**src/rtl/hall_spin_ctrl_pkg.sv**
```systemverilog
// Shared types and constants for the Hall-plate spinning-current sequencer.
package hall_spin_pkg;

  typedef enum logic [2:0] {
    ST_IDLE    = 3'd0,
    ST_SWITCH  = 3'd1,
    ST_SETTLE  = 3'd2,
    ST_CONVERT = 3'd3,
    ST_NEXT    = 3'd4,
    ST_DONE    = 3'd5
  } spin_state_e;

  // Bit set = the reading of that phase is subtracted from the sum.
  localparam logic [3:0] SPIN_SIGN  = 4'b1010;
  localparam logic [3:0] PHASE_IDLE = 4'b0000;

  // One-hot bias phase for a 2-bit phase index.
  function automatic logic [3:0] phase_onehot(input logic [1:0] idx);
    logic [3:0] ph;
    case (idx)
      2'd0:    ph = 4'b0001;
      2'd1:    ph = 4'b0010;
      2'd2:    ph = 4'b0100;
      2'd3:    ph = 4'b1000;
      default: ph = 4'b0000;
    endcase
    return ph;
  endfunction

endpackage

```
**src/rtl/hall_spin_ctrl_if.sv**
```systemverilog
// ADC start/done handshake between the sequencer (master) and the converter (slave).
interface hall_spin_ctrl_if #(
  parameter int ADC_W = 12
) ();
  logic                    adc_start;
  logic                    adc_done;
  logic signed [ADC_W-1:0] adc_data;

  modport master (
    output adc_start,
    input  adc_done,
    input  adc_data
  );

  modport slave (
    input  adc_start,
    output adc_done,
    output adc_data
  );
endinterface

```
**src/rtl/hall_spin_ctrl_timer.sv**
```systemverilog
// Loadable down-counter; terminal flags the last counted cycle (count == 1).
module hall_spin_timer #(
  parameter int CNT_W = 8
) (
  input  logic             clk,
  input  logic             rst_n,
  input  logic             load,
  input  logic             run,
  input  logic [CNT_W-1:0] load_val,
  output logic             terminal
);

  logic [CNT_W-1:0] count_r;

  // Load has priority; otherwise count down while running and hold at zero.
  always_ff @(posedge clk) begin
    if (!rst_n) begin
      count_r <= {CNT_W{1'b0}};
    end else if (load) begin
      count_r <= load_val;
    end else if (run && (count_r != {CNT_W{1'b0}})) begin
      count_r <= count_r - CNT_W'(1);
    end else begin
      count_r <= count_r;
    end
  end

  assign terminal = (count_r == CNT_W'(1));

endmodule

```
**src/rtl/hall_spin_ctrl.sv**
```systemverilog
// Spinning-current sequencer: steps the four bias phases, runs one ADC
// conversion per phase and forms the offset-cancelled Hall sum.
module hall_spin_ctrl
  import hall_spin_pkg::*;
#(
  parameter int ADC_W   = 12,
  parameter int CNT_W   = 8,
  parameter int TIMEOUT = 200
) (
  input  logic                    clk,
  input  logic                    rst_n,
  input  logic                    enable,
  input  logic                    continuous,
  input  logic [CNT_W-1:0]        settle_cycles,
  output logic [3:0]              phases,
  output logic                    phases_update,
  hall_spin_ctrl_if.master        adc,
  output logic signed [ADC_W+1:0] result,
  output logic                    result_valid,
  output logic                    busy,
  output logic                    timeout_err
);

  localparam logic [2:0] S_IDLE    = ST_IDLE;
  localparam logic [2:0] S_SWITCH  = ST_SWITCH;
  localparam logic [2:0] S_SETTLE  = ST_SETTLE;
  localparam logic [2:0] S_CONVERT = ST_CONVERT;
  localparam logic [2:0] S_NEXT    = ST_NEXT;
  localparam logic [2:0] S_DONE    = ST_DONE;

  logic [2:0]              state_r;
  logic [1:0]              idx_r;
  logic signed [ADC_W+1:0] acc_r;
  logic                    enable_q_r;
  logic [3:0]              phases_r;
  logic                    phases_update_r;
  logic                    adc_start_r;
  logic signed [ADC_W+1:0] result_r;
  logic                    result_valid_r;
  logic                    busy_r;
  logic                    timeout_err_r;

  logic [2:0]              state_nxt_s;
  logic [1:0]              idx_nxt_s;
  logic signed [ADC_W+1:0] acc_nxt_s;
  logic [3:0]              phases_nxt_s;
  logic                    phases_update_nxt_s;
  logic                    adc_start_nxt_s;
  logic signed [ADC_W+1:0] result_nxt_s;
  logic                    result_valid_nxt_s;
  logic                    timeout_err_nxt_s;
  logic                    settle_load_s;
  logic                    tmo_load_s;
  logic                    settle_term_s;
  logic                    tmo_term_s;
  logic [CNT_W-1:0]        settle_val_s;
  logic signed [ADC_W+1:0] sample_s;
  logic                    start_req_s;

  // A settle time of zero still spends one cycle in SETTLE.
  assign settle_val_s = (settle_cycles == {CNT_W{1'b0}}) ? CNT_W'(1) : settle_cycles;
  assign sample_s     = {{2{adc.adc_data[ADC_W-1]}}, adc.adc_data};
  // A latched timeout blocks every start until enable is toggled.
  assign start_req_s  = (~enable_q_r | continuous) & ~timeout_err_r;

  hall_spin_timer #(.CNT_W(CNT_W)) u_settle_timer (
    .clk      (clk),
    .rst_n    (rst_n),
    .load     (settle_load_s),
    .run      (state_r == S_SETTLE),
    .load_val (settle_val_s),
    .terminal (settle_term_s)
  );

  hall_spin_timer #(.CNT_W(CNT_W)) u_tmo_timer (
    .clk      (clk),
    .rst_n    (rst_n),
    .load     (tmo_load_s),
    .run      (state_r == S_CONVERT),
    .load_val (CNT_W'(TIMEOUT)),
    .terminal (tmo_term_s)
  );

  // Next-state and next-output decode for the sequencer.
  always_comb begin
    state_nxt_s         = state_r;
    idx_nxt_s           = idx_r;
    acc_nxt_s           = acc_r;
    phases_nxt_s        = phases_r;
    phases_update_nxt_s = 1'b0;
    adc_start_nxt_s     = 1'b0;
    result_nxt_s        = result_r;
    result_valid_nxt_s  = 1'b0;
    timeout_err_nxt_s   = timeout_err_r;
    settle_load_s       = 1'b0;
    tmo_load_s          = 1'b0;

    if (!enable) begin
      // Abort: drop the plate bias, discard the partial sum, clear the error.
      state_nxt_s       = S_IDLE;
      idx_nxt_s         = 2'd0;
      acc_nxt_s         = {(ADC_W+2){1'b0}};
      phases_nxt_s      = PHASE_IDLE;
      timeout_err_nxt_s = 1'b0;
    end else begin
      case (state_r)
        S_IDLE: begin
          if (start_req_s) begin
            state_nxt_s = S_SWITCH;
            idx_nxt_s   = 2'd0;
            acc_nxt_s   = {(ADC_W+2){1'b0}};
          end else begin
            state_nxt_s = S_IDLE;
          end
        end
        S_SWITCH: begin
          phases_nxt_s        = phase_onehot(idx_r);
          phases_update_nxt_s = 1'b1;
          settle_load_s       = 1'b1;
          state_nxt_s         = S_SETTLE;
        end
        S_SETTLE: begin
          if (settle_term_s) begin
            adc_start_nxt_s = 1'b1;
            tmo_load_s      = 1'b1;
            state_nxt_s     = S_CONVERT;
          end else begin
            state_nxt_s = S_SETTLE;
          end
        end
        S_CONVERT: begin
          // A done arriving in the expiry cycle still counts as an answer.
          if (adc.adc_done) begin
            acc_nxt_s   = SPIN_SIGN[idx_r] ? (acc_r - sample_s) : (acc_r + sample_s);
            state_nxt_s = S_NEXT;
          end else if (tmo_term_s) begin
            timeout_err_nxt_s = 1'b1;
            phases_nxt_s      = PHASE_IDLE;
            state_nxt_s       = S_IDLE;
          end else begin
            state_nxt_s = S_CONVERT;
          end
        end
        S_NEXT: begin
          if (idx_r == 2'd3) begin
            state_nxt_s = S_DONE;
          end else begin
            idx_nxt_s   = idx_r + 2'd1;
            state_nxt_s = S_SWITCH;
          end
        end
        S_DONE: begin
          result_nxt_s       = acc_r;
          result_valid_nxt_s = 1'b1;
          if (continuous) begin
            // Back-to-back cycle: the plate stays biased, phase 3 -> phase 0.
            state_nxt_s = S_SWITCH;
            idx_nxt_s   = 2'd0;
            acc_nxt_s   = {(ADC_W+2){1'b0}};
          end else begin
            phases_nxt_s = PHASE_IDLE;
            state_nxt_s  = S_IDLE;
          end
        end
        default: begin
          phases_nxt_s = PHASE_IDLE;
          state_nxt_s  = S_IDLE;
        end
      endcase
    end
  end

  // State, datapath and registered outputs.
  always_ff @(posedge clk) begin
    if (!rst_n) begin
      state_r         <= S_IDLE;
      idx_r           <= 2'd0;
      acc_r           <= {(ADC_W+2){1'b0}};
      enable_q_r      <= 1'b0;
      phases_r        <= PHASE_IDLE;
      phases_update_r <= 1'b0;
      adc_start_r     <= 1'b0;
      result_r        <= {(ADC_W+2){1'b0}};
      result_valid_r  <= 1'b0;
      busy_r          <= 1'b0;
      timeout_err_r   <= 1'b0;
    end else begin
      state_r         <= state_nxt_s;
      idx_r           <= idx_nxt_s;
      acc_r           <= acc_nxt_s;
      enable_q_r      <= enable;
      phases_r        <= phases_nxt_s;
      phases_update_r <= phases_update_nxt_s;
      adc_start_r     <= adc_start_nxt_s;
      result_r        <= result_nxt_s;
      result_valid_r  <= result_valid_nxt_s;
      busy_r          <= (state_nxt_s != S_IDLE);
      timeout_err_r   <= timeout_err_nxt_s;
    end
  end

  assign phases        = phases_r;
  assign phases_update = phases_update_r;
  assign adc.adc_start = adc_start_r;
  assign result        = result_r;
  assign result_valid  = result_valid_r;
  assign busy          = busy_r;
  assign timeout_err   = timeout_err_r;

endmodule

```
**src/flat_wrapper.sv**
```systemverilog
// flat-port wrapper written by rule: the top's interface ports become plain ports
module hall_spin_ctrl_flat import hall_spin_pkg::*;
#(
  parameter int ADC_W   = 12,
  parameter int CNT_W   = 8,
  parameter int TIMEOUT = 200
)
  (clk, rst_n, enable, continuous, settle_cycles, phases, phases_update, result, result_valid, busy, timeout_err, adc_adc_start, adc_adc_done, adc_adc_data);
  hall_spin_ctrl_if #(.ADC_W(ADC_W)) adc_i ();
  input  logic clk;
  input  logic rst_n;
  input  logic enable;
  input  logic continuous;
  input  logic [CNT_W-1:0] settle_cycles;
  output logic [3:0] phases;
  output logic phases_update;
  output logic signed [ADC_W+1:0] result;
  output logic result_valid;
  output logic busy;
  output logic timeout_err;
  output wire logic [$bits(adc_i.adc_start)-1:0] adc_adc_start;
  input wire logic [$bits(adc_i.adc_done)-1:0] adc_adc_done;
  input wire logic [$bits(adc_i.adc_data)-1:0] adc_adc_data;
  assign adc_adc_start = adc_i.adc_start;
  assign adc_i.adc_done = adc_adc_done;
  assign adc_i.adc_data = adc_adc_data;
  hall_spin_ctrl #(.ADC_W(ADC_W), .CNT_W(CNT_W), .TIMEOUT(TIMEOUT)) u_core (.clk(clk), .rst_n(rst_n), .enable(enable), .continuous(continuous), .settle_cycles(settle_cycles), .phases(phases), .phases_update(phases_update), .adc(adc_i), .result(result), .result_valid(result_valid), .busy(busy), .timeout_err(timeout_err));
endmodule
```
**config.mk**
```make
export PLATFORM = ihp-sg13g2
export DESIGN_NAME = hall_spin_ctrl_flat
export DESIGN_NICKNAME = d
export VERILOG_FILES = /design/src/rtl/hall_spin_ctrl_pkg.sv /design/src/rtl/hall_spin_ctrl_if.sv /design/src/rtl/hall_spin_ctrl_timer.sv /design/src/rtl/hall_spin_ctrl.sv /design/src/flat_wrapper.sv
export SDC_FILE = /design/constraint.sdc
export NUM_CORES = 1
export LEC_CHECK = 0
export BUFFER_PORTS_ARGS = -buffer_cell sg13g2_buf_2
export CORE_ASPECT_RATIO = 0.9
export CORE_MARGIN = 18
export CORE_UTILIZATION = 40
export CTS_BUF_LIST = sg13g2_buf_2
export DETAILED_ROUTE_END_ITERATION = 10
export HOLD_SLACK_MARGIN = 0.1
export PLACE_DENSITY = 0.59
export SYNTH_ARGS = -nofsm -noshare
export SYNTH_HDL_FRONTEND = slang
export SYNTH_HIERARCHICAL = 1
export SYNTH_SLANG_ARGS = --single-unit
```
**constraint.sdc**
```tcl
create_clock -name clk -period 4.7 [get_ports clk]
set_input_delay 0.94 -clock clk [delete_from_list [all_inputs] [get_ports clk]]
set_output_delay 0.94 -clock clk [all_outputs]
set_load 0.1 [all_outputs]
```
==> summary.md, run 1 <==
| Metric | Value |
|---|---|
| Static Leak | 663 nW |
| Mean routed wirelength per cell | 22.4 um |
| Worst-margin pin slew | 0.353 ns |
| Post-route setup TNS | 0 ns |
| Share of cells above drive strength 1 | 13.2% |
| DRT Wirelength | 15,000 um |
| Synth Instances | 545 |
| Tap cell count | 0 |
| Die Ht | 169 um |
| Slew HR | 85.9% |
| CTS Sinks | 59 |
| Synth warn | 6 |
| Syn Area/Cell | 14.4 um2 |
| Fmax achieved | 362 MHz |
| Power per cell area | 113 nW/um2 |
| Cell breakdown of the critical path | buf_2, buf_1, nor4_2, buf_1, a21oi_1, xnor2_1, nand2_1, and3_1, nand3b_1, o21ai_1, o21ai_1, o21ai_1, mux2_1, a21oi_2 |
| Total power | 0.978 mW |
| Post-CTS setup buffers | 0 |
| Top FF cell, synth | dfrbpq_1 |
| Peak supply drop | 1.04 mV |
| Final Hold Vio Count | 0 |
| CP required | 4.92 ns |
| WS Path Type | in -> reg |
| Area Growth Syn to Fin | 10.2% |
| CP Capture Type | flip-flop |
| Iter 0 DRT Violations | 256 |
| DRC Markers | 0 |
| Total number of H-tree levels | 4 |
| Switching power | 0.190 mW |
| Max-fanout violation count | 1 |
| Slew Viols, Final | 0 |
| Post-CTS Hold Buffers | 0 |
| Seq cells post-synth | 59 |
| Failing checks | max-fanout violations |
| Gpl congestion | 0.470 |
| Most numerous cell on the critical path | o21ai_1 |
| First-pass GRT wire length | 24,600 um |
| Family with the most delay on the worst path | compound AO/OA/AOI/OAI gates |
| Arr. time, crit path | 2.98 ns |
| CTS tree | built |
| Clock latency on the worst-skew pair | 0.34 ns |
| Vias in the first global route | 4,032 |
| Deepest clock path buffer count | 2 |
| Clock power frac | 20.6% |
| DRT Metal2 WL | 8010 um |
| Worst path max stage delay | 0.25 ns |
| Vias post-DR | 3,988 |
| Max cap viols | 0 |
| Critical path launch point type | input port |
| Final min period | 2.76 ns |
| Reg power frac | 70.0% |
| Worst-path clk slew | 0.08 ns |
| Clock root buffer | buf_2 |
| Starting Density | 41.5% |
| Most frequent cells in the layout | buf_2 (64), tiehi (62), dfrbpq_1 (59) |
| Final worst path period share | 58.8% |
| Grt ovf | 0 |
| Synthesized area | 7850 um2 |
| Setup Skew | 0.0255 ns |
| Synth unique cells | 43 |
| Vias per cell | 5.93 |
| DR WL Metal3 | 6610 um |
| PortBufs | 47 |
| Crit-path slowest cell | o21ai_1 |
| Die W | 184 um |
| HPWL after DPL | 11,900 um |
| Unrepaired setup endpoints after global routing | no |
| Status | finished with violations |
| Crit path buffers/inverters | 3 |
| Core area | 18,900 um2 |
| Remaining antenna violation count after routing | 0 |
| Logic pwr share | 9.4% |
| Most common cell after layout, fill and taps aside | buf_2 |
| Die Footprint | 31,000 um2 |
| Initial antenna violation count | 0 |
| Top Ports | 48 |
| Hold crit path type | reg -> reg |
| Ant. Diodes | 0 |
| 1st-pass router iterations | 5 |
| Max Used Layer | Metal4 |
| Endpoints failing setup | 0 |
| Post_cts resized | 0 |
| Crit path max fanout | 8 |
| Nets@finish | 694 |
| Core Rows | 34 |
| Largest net degree at the start of global routing | 17 |
| Total CTS buffers | 17 |
| All-Layer GR Usage | 6.79% |
| Net Sw Frac | 19.5% |
| Pint | 0.787 mW |
| Sequential-to-total area share from yosys stat | 36.8% |
| WL Metal4 | 396 um |
==> final cells by class <==
class                      instances  area [um2]
clock inverter                     5        27.2
fill                            1214       10300
sequential                        59        2890
timing repair buffer              79         659
clock buffer                      17         154
tie                               67         486
multi-input combinational        415        4270
inverter                          30         169
==> metrics by stage <==
stage / cells / hold slack, ns / setup WS (ns) / util, % / instance area (um2)
after CTS: 672 / 0.318 / 1.96 / 45.7 / 8650
final: 672 / 0.313 / 1.94 / 45.7 / 8650
after floorplan: 608 / 0.283 / 2.07 / - / 8310
after detailed placement: 650 / 0.303 / 1.62 / 44.7 / 8470
after global placement: 650 / 0.302 / 1.72 / 44.7 / 8470
after global routing: 672 / 0.333 / 1.77 / 45.7 / 8650
==> cell usage after synthesis (3+ instances only) <==
cell,number,share of area [%]
a21o_1,4,0.65
nor3_1,19,2.2
buf_2,4,0.46
dfrbpq_1,59,37
nor4_1,13,1.8
a21oi_2,3,0.55
nor4_2,5,1.4
a21oi_1,39,4.5
inv_2,3,0.28
and2_1,24,2.8
xnor2_1,18,3.3
or3_1,4,0.65
buf_4,5,0.92
mux2_1,19,4.4
and3_1,5,0.81
xor2_1,5,0.92
inv_1,27,1.9
nand2_1,36,3.3
nor2_1,51,4.7
nand2b_1,9,1.0
a22oi_1,18,2.5
nor3_2,3,0.62
nand4_1,11,1.5
nand3b_1,5,0.81
o21ai_1,51,5.9
buf_8,9,2.7
a221oi_1,7,1.3
nand3_1,25,2.9
buf_1,18,1.7
or4_2,3,0.62
tiehi,3,0.28
nor2b_1,17,2.0
or2_1,10,1.2
==> tightest hold or removal path, stage by stage, from the launching register on <==
cell and delay [ns]:
dfrbpq_1 0.20, a21oi_1 0.05, nor2_1 0.03
==> power by group through the flow <==
| stage | Clock, mW | Combinational (mW) | Sequential [mW] |
|---|---|---|---|
| 6_report | 0.201 | 0.0923 | 0.684 |
| 5_1_grt | 0.234 | 0.104 | 0.682 |
| 4_1_cts | 0.209 | 0.0913 | 0.683 |
| 3_5_place_dp | 0 | 0.0907 | 0.696 |
| 3_3_place_gp | 0 | 0.0891 | 0.695 |
| 2_1_floorplan | 0 | 0.0688 | 0.699 |
==> cells by family (layout without fill, tap and decap cells) <==
| logic type | Yosys count | in the layout | synth area share [%] |
|---|---|---|---|
| DFF | 59 | 59 | 36.8 |
| buffers and inverters | 67 | 131 | 8.48 |
| muxes | 21 | 21 | 4.90 |
| other | 4 | 67 | 0.370 |
| and+or+nand+nor | 248 | 248 | 29.6 |
| xor gates and xnor gates | 23 | 23 | 4.25 |
| AOI/OAI and AO/OA | 123 | 123 | 15.6 |
==> registers in the layout (all words and copies together) (netlist names) <==
signal and cells:
u_core/acc_r 14, u_core/adc.adc_start 1, u_core/busy 1, u_core/enable_q_r 1, u_core/idx_r 2, u_core/phases 4, u_core/phases_update 1, u_core/result 14
u_core/result_valid 1, u_core/state_r 3, u_core/timeout_err 1, u_core/u_settle_timer/count_r 8, u_core/u_tmo_timer/count_r 8
==> metal layers <==
layer,up-vias,track usage [%]
Metal4,0,0
Metal2,1758,16.9
Metal1,2128,-
Metal3,102,10.9
Metal5,-,0
==> path summary, 6_finish.rpt <==
kind,startpoint,end,slack (ns),cells past startpoint
worst min register to register,u_core/timeout_err,u_core/timeout_err,0.31,2
worst min-delay path,u_core/timeout_err,u_core/timeout_err,0.31,2
worst max register to register,u_core/idx_r[0],u_core/acc_r[13],2.50,12
worst max-delay path,adc_adc_data[1],u_core/acc_r[13],1.94,14
Power figures use the tool's default switching activity.
==> inputs of run 2 (changes only) <==
ABC_AREA = 1   (was not set)
PLACE_DENSITY = 0.6   (was 0.59)
clock period = 2.8 ns   (was 4.7 ns; I/O delays follow)
==> summary.md, run 2 <==
| Metric | Value |
|---|---|
| All-Layer GR Usage | 6.61% (-0.18 points) |
| Starting Density | 40.6% (-0.82 points) |
| Vias per cell | 5.34 (-10%) |
| Final Hold Vio Count | 0 (unchanged) |
| Register area | 2890 um2 (unchanged) |
| Setup crit end | u_core/acc_r[13] |
| Core Rows | 32 (-5.9%) |
| Post_cts resized | 0 (unchanged) |
| Post-CTS setup buffers | 0 (unchanged) |
| Ant. Diodes | 0 (unchanged) |
| Fillers | 1,049 (-14%) |
| Most frequent cells in the layout | inv_1 (74), nand2_1 (69), a21oi_1 (67) |
| HPWL after DPL | 9890 um (-17%) |
| Top FF cell, synth | dfrbpq_1 |
| Slew Viols, Final | 0 (unchanged) |
| Peak supply drop | 9.13 mV (+780%) |
| CP Launch Point | adc_adc_data[0] |
| Most numerous cell on the critical path | nor2_2 |
| Hold crit path type | reg -> reg |
| Die Ht | 158 um (-6.2%) |
| Gpl congestion | 0.486 (+3.5%) |
| 1st-pass router iterations | 4 (-1) |
| Slew HR | 86.1% (+0.17 points) |
| Final Util | 47.4% (+1.7 points) |
| Crit-path slowest cell | nor2b_1 |
| Area share of the largest cell type after synthesis | 43.4% (+6.6 points) |
| Mean routed wirelength per cell | 19.6 um (-12%) |
| Sequential-to-total area share from yosys stat | 43.4% (+6.6 points) |
| Die Footprint | 27,200 um2 (-12%) |
| Reg2Reg Depth | 23 (+11) |
| Synth Instances | 492 (-9.7%) |
| Failing checks | max-fanout violations |
| CTS Sinks | 59 (unchanged) |
| Critical path launch point type | input port |
| Largest net degree at the start of global routing | 17 (unchanged) |
| Post-CTS Hold Buffers | 0 (unchanged) |
| First-pass GRT wire length | 20,400 um (-17%) |
| Clock latency on the worst-skew pair | 0.32 ns (-0.02 ns) |
| Cell taking the most area after synthesis | dfrbpq_1 |
| DRT Wirelength | 12,400 um (-18%) |
| CP Depth | 21 (+7) |
| Grt ovf | 0 (unchanged) |
| Max cap viols | 0 (unchanged) |
| Seq cells post-synth | 59 (unchanged) |
| Max-fanout violation count | 1 (unchanged) |
| Synth unique cells | 33 (-23%) |
| CTS tree | built |
| Commonest cells in the netlist | inv_1 (69), nand2_1 (69), a21oi_1 (67), dfrbpq_1 (59), o21ai_1 (41) |
| Fmax achieved | 473 MHz |
| Unrepaired setup endpoints after global routing | no |
| Multi-input gate area | 3240 um2 (-24%) |
| Pre-CTS setup slack | 0.367 ns (-1.25 ns) |
| Area Growth Syn to Fin | 16.5% |
| RR Endpoint | u_core/acc_r[12] |
| Worst-path clk slew | 0.05 ns (-0.03 ns) |
| Setup Skew | 0.0126 ns (-0.0129 ns) |
| Setup ws final | 0.688 ns (-1.25 ns) |
| Syn Area/Cell | 13.5 um2 (-6.1%) |
| Clock root buffer | buf_2 |
| WS Path Type | in -> reg |
| Arr. time, crit path | 2.31 ns (-0.67 ns) |
| Final worst path period share | 75.4% |
| Cell breakdown of the critical path | buf_2, nor2_2, nand3b_1, nor2_2, inv_1, nor2_2, inv_1, nor2_2, nand3b_1, nor2_2, nand2_2, nand3_1, nand2_2, inv_2, o21ai_1, nand2_1, nor2b_1, nand3_1, nand3_1, nand3_1, a21oi_1 |
| Initial antenna violation count | 0 (unchanged) |
| Register-to-register setup slack | 0.73 ns (-1.77 ns) |
| Total power | 1.62 mW (+66%) |
| Static Leak | 557 nW (-16%) |
| Total number of H-tree levels | 4 (unchanged) |
| Tap cell count | 0 (unchanged) |
| Crit path buffers/inverters | 4 (+1) |
| Synth warn | 6 (unchanged) |
| Worst path max stage delay | 0.18 ns (-0.07 ns) |
| Reg2Reg Launch Point | u_core/idx_r[0] |
| Status | finished with violations |
| Synth top area cells | dfrbpq_1 (43%), a21oi_1 (9.1%), nand2_1 (7.5%) |
| Endpoints failing setup | 0 (unchanged) |
| Remaining antenna violation count after routing | 0 (unchanged) |
| CP Capture Type | flip-flop |
| Iter 0 DRT Violations | 179 (-30%) |
| Final min period | 2.11 ns |
| Vias post-DR | 3,365 (-16%) |
| DRC Markers | 0 (unchanged) |
| Core area | 16,400 um2 (-14%) |
| Die W | 172 um (-6.4%) |
| Synthesized area | 6660 um2 (-15%) |
| Nets@finish | 652 (-6.1%) |
| CP required | 3.00 ns (-1.92 ns) |
| Crit path max fanout | 4 (-4) |
| Family with the most delay on the worst path | simple AND/OR/NAND/NOR gates |
| Power per cell area | 209 nW/um2 (+85%) |
| Vias in the first global route | 3,436 (-15%) |
| Total CTS buffers | 17 (unchanged) |
| Worst-margin pin slew | 0.348 ns (-0.00434 ns) |
| Most common cell after layout, fill and taps aside | inv_1 |
| PortBufs | 47 (unchanged) |
| Top Ports | 48 (unchanged) |
| Deepest clock path buffer count | 2 (unchanged) |
| Share of cells above drive strength 1 | 17.0% (+3.7 points) |
| Post-route setup TNS | 0 ns (unchanged) |
==> run 2: where the power goes <==
group / switching, mW / total (mW) / internal (mW)
Sequential: 0.00552 / 1.15 / 1.15
Clock: 0.201 / 0.325 / 0.123
Combinational: 0.0930 / 0.141 / 0.0482
Total: 0.300 / 1.62 / 1.32
==> run 2: cell type report <==
| class | count | share of cell area (%) |
|---|---|---|
| Multi-Input combinational cell | 346 | 41.8 |
| Sequential cell | 59 | 37.3 |
| Timing Repair Buffer | 63 | 6.99 |
| Tie cell | 67 | 6.27 |
| Inverter | 73 | 5.36 |
| Clock buffer | 17 | 1.99 |
| Clock inverter | 5 | 0.351 |
==> run 2: per-layer routing <==
layer / track usage (%) / share of wire, % / wire [um] / vias to the layer above
Metal1: - / - / - / 1834
Metal2: 16.6 / 54 / 6680 / 1477
Metal3: 10.5 / 44 / 5490 / 54
Metal4: 0.0170 / 1.6 / 203 / 0
Metal5: 0 / 0 / 0 / -
==> run 2: worst min path at each step <==
stage	start	endpoint	slack, ns	cells past startpoint
final	u_core/result[6]	u_core/result[6]	0.29	2
after detailed placement	u_core/result[12]	u_core/result[12]	0.28	2
after floorplan	u_core/u_tmo_timer/count_r[7]	u_core/u_tmo_timer/count_r[7]	0.28	2
after CTS	u_core/result[6]	u_core/result[6]	0.30	2
after global routing	u_core/result[13]	u_core/result[13]	0.31	2
after global placement	u_core/result[9]	u_core/result[9]	0.27	2
==> run 2: cells by family after synthesis <==
logic type	Yosys count	share of synthesized area (%)
xor gates and xnor gates	26	5.67
and+or+nand+nor	204	26.8
buffers and inverters	83	7.44
other	4	0.436
DFF	59	43.4
AOI/OAI and AO/OA	116	16.2
==> run 2: metrics by stage <==
stage | hold slack (ns) | instance area [um2] | std cells
2_1_floorplan | 0.276 | 7110 | 555
3_3_place_gp | 0.275 | 7580 | 608
3_5_place_dp | 0.278 | 7580 | 608
4_1_cts | 0.296 | 7760 | 630
5_1_grt | 0.308 | 7760 | 630
6_report | 0.291 | 7760 | 630
==> run 2: worst min-delay path: stages, from the launching register on <==
cell	delay (ns)
dfrbpq_1	0.18
inv_1	0.03
a21oi_1	0.05
==> inputs of run 3 (changes only) <==
PLACE_DENSITY = 0.62   (was 0.6)
clock period = 1.9 ns   (was 2.8 ns; I/O delays follow)
==> summary.md, run 3 (same netlist as run 2, synthesis figures left out) <==
| Metric | Value |
|---|---|
| Status | finished with violations |
| Failing checks | max-fanout violations |
| Total CTS buffers | 17 (unchanged) |
| CTS Sinks | 59 (unchanged) |
| WHS Path Cells | 3 (+1) |
| Switching power | 0.452 mW (+51%) |
| Arr. time, crit path | 2.09 ns (-0.22 ns) |
| DRC Markers | 0 (unchanged) |
| Inst Count DP | 659 (+8.4%) |
| Starting Density | 40.6% (unchanged) |
| Final worst path period share | 99.3% |
| Pre-CTS setup slack | -0.254 ns (-0.621 ns) |
| Remaining antenna violation count after routing | 0 (unchanged) |
| Power per cell area | 293 nW/um2 (+40%) |
| Mean routed wirelength per cell | 18.2 um (-7.3%) |
| PortBufs | 47 (unchanged) |
| Peak supply drop | 2.67 mV (-71%) |
| Tap cell count | 0 (unchanged) |
| Largest net degree at the start of global routing | 17 (unchanged) |
| Max cap viols | 0 (unchanged) |
| Final Util | 50.2% (+2.8 points) |
| 1st-pass router iterations | 4 (unchanged) |
| Clock power frac | 20.0% (about the same) |
| Final min period | 1.89 ns |
| Slew Viols, Final | 0 (unchanged) |
| Hold crit path type | in -> reg |
| Nets@finish | 712 (+9.2%) |
| HPWL after DPL | 9960 um (+0.79%) |
| DR WL Metal3 | 5370 um (-2.2%) |
| Core area | 16,400 um2 (unchanged) |
| Deepest clock path buffer count | 2 (unchanged) |
| Worst-margin pin slew | 0.474 ns (+0.126 ns) |
| DRT Wirelength | 12,600 um (+1.5%) |
| CP Capture Type | flip-flop |
| Iter 0 DRT Violations | 204 (+14%) |
| Top Ports | 48 (unchanged) |
| RR Endpoint | u_core/acc_r[12] |
| Die Footprint | 27,200 um2 (unchanged) |
| Critical path launch point type | flip-flop |
| Worst-path clk slew | 0.06 ns (about the same) |
| Hold Path End | u_core/u_settle_timer/count_r[7] |
| Register-to-register setup slack | 0.01 ns (-0.72 ns) |
| Die Ht | 158 um (unchanged) |
| Grt ovf | 0 (unchanged) |
| WL Metal4 | 374 um (+84%) |
| CP required | 2.10 ns (-0.90 ns) |
| Net Sw Frac | 18.8% (+0.23 points) |
| Die W | 172 um (unchanged) |
| Hold Startpoint | settle_cycles[7] |
| Non-Filler Instances | 690 (+9.5%) |
| Setup Skew | 0.0147 ns (+0.00206 ns) |
| Total power | 2.41 mW (+49%) |
| WS Path Type | reg -> reg |
| Reg2Reg Launch Point | u_core/idx_r[0] |
| First-pass GRT wire length | 20,600 um (+1.1%) |
| Fmax achieved | 530 MHz |
| DRT Metal2 WL | 6810 um (+2.0%) |
| Initial antenna violation count | 0 (unchanged) |
| Post-CTS Hold Buffers | 0 (unchanged) |
| Max-fanout violation count | 1 (unchanged) |
| Reg power frac | 70.5% (-0.7 points) |
| Ant. Diodes | 0 (unchanged) |
| All-Layer GR Usage | 6.60% (-0.015 points) |
| Unrepaired setup endpoints after global routing | yes |
| Vias per cell | 5.14 (-3.7%) |
| Area Growth Syn to Fin | 23.5% |
| Total number of H-tree levels | 4 (unchanged) |
| Pint | 1.96 mW (+48%) |
| Vias post-DR | 3,548 (+5.4%) |
| Core Rows | 32 (unchanged) |
| Gpl congestion | 0.483 (-0.78%) |
| Setup ws final | 0.0125 ns (-0.675 ns) |
| Clock root buffer | buf_2 |
| Slew HR | 81.1% (-5.0 points) |
| Share of cells above drive strength 1 | 16.8% (-0.17 points) |
| Final Hold Vio Count | 0 (unchanged) |
| CTS tree | built |
| Clock latency on the worst-skew pair | 0.33 ns (about the same) |
| Crit path max fanout | 4 (unchanged) |
| Endpoints failing setup | 0 (unchanged) |
| Logic pwr share | 9.5% (+0.8 points) |
| Reg2Reg Depth | 22 (-4.3%) |
| Fillers | 1,032 (-1.6%) |
| Vias in the first global route | 3,586 (+4.4%) |
| Static Leak | 530 nW (-4.8%) |
| Most common cell after layout, fill and taps aside | inv_1 |
| Most frequent cells in the layout | inv_1 (74), buf_1 (73), buf_2 (67), nand2_1 (67), a21oi_1 (65) |
-- run 3: through the flow --
stage | instance area (um2) | setup TNS (ns) | hold slack [ns]
detailed placement | 7950 | -0.957 | 0.278
global placement | 7950 | -0.670 | 0.275
global route | 8220 | -0.547 | 0.198
finish | 8220 | 0 | 0.240
floorplan | 7120 | -0.00446 | 0.276
CTS | 8140 | 0 | 0.226
-- run 3: area by class of cell --
type,count,area [um2],share of cell area (%)
Timing Repair Buffer,123,983,12.0
Clock inverter,5,27.2,0.331
Tie cell,67,486,5.91
Multi-Input combinational cell,346,3260,39.7
Sequential cell,59,2890,35.2
Clock buffer,17,154,1.88
Inverter,73,415,5.05
-- run 3: what timing repair did --
action / in CTS / in global routing
gates resized for setup: 1 / 5
endpoints found under the setup margin: 1 / 5
setup buffers: 0 / 9
pin swaps: 0 / 6
-- run 3: how the worst max path moves through the flow --
stage / endpoint / cells after the start / start / slack [ns]
after global placement: u_core/acc_r[12] / 25 / adc_adc_data[0] / -0.19
after detailed placement: u_core/acc_r[13] / 23 / adc_adc_data[1] / -0.25
after global routing: u_core/acc_r[12] / 22 / u_core/idx_r[0] / -0.19
after CTS: u_core/acc_r[12] / 22 / u_core/idx_r[0] / 0.05
final: u_core/acc_r[12] / 22 / u_core/idx_r[0] / 0.01
after floorplan: u_core/acc_r[12] / 19 / adc_adc_data[1] / -0.004
-- run 3: metal layers --
metal	part of all wire (%)	global-route usage, %	up-vias
Metal2	54	16.9	1511
Metal5	0	0	-
Metal1	-	-	1957
Metal3	43	10.3	80
Metal4	3.0	0	0
-- run 3: power groups by stage --
stage	clock network, mW	logic, mW	registers (mW)
3_3_place_gp	0	0.216	1.73
4_1_cts	0.500	0.222	1.70
2_1_floorplan	0	0.137	1.73
3_5_place_dp	0	0.221	1.73
5_1_grt	0.558	0.256	1.69
6_report	0.483	0.228	1.70
-- run 3: critical path, cell delays in order, from the launching register on --
cell,delay (ns)
dfrbpq_2,0.23
inv_8,0.03
nor2b_2,0.12
xnor2_1,0.13
xnor2_1,0.13
nand2_1,0.08
nand2_2,0.05
nand2_2,0.05
nand2_2,0.05
nand2_2,0.05
nand2_2,0.04
nand2_2,0.05
nand2_2,0.04
nand2_2,0.05
nand3_1,0.06
nand3_1,0.13
nand3_1,0.09
nand3_1,0.11
nand2_2,0.06
nand2_2,0.05
nand2b_2,0.03
nand3_1,0.07
a21oi_1,0.08
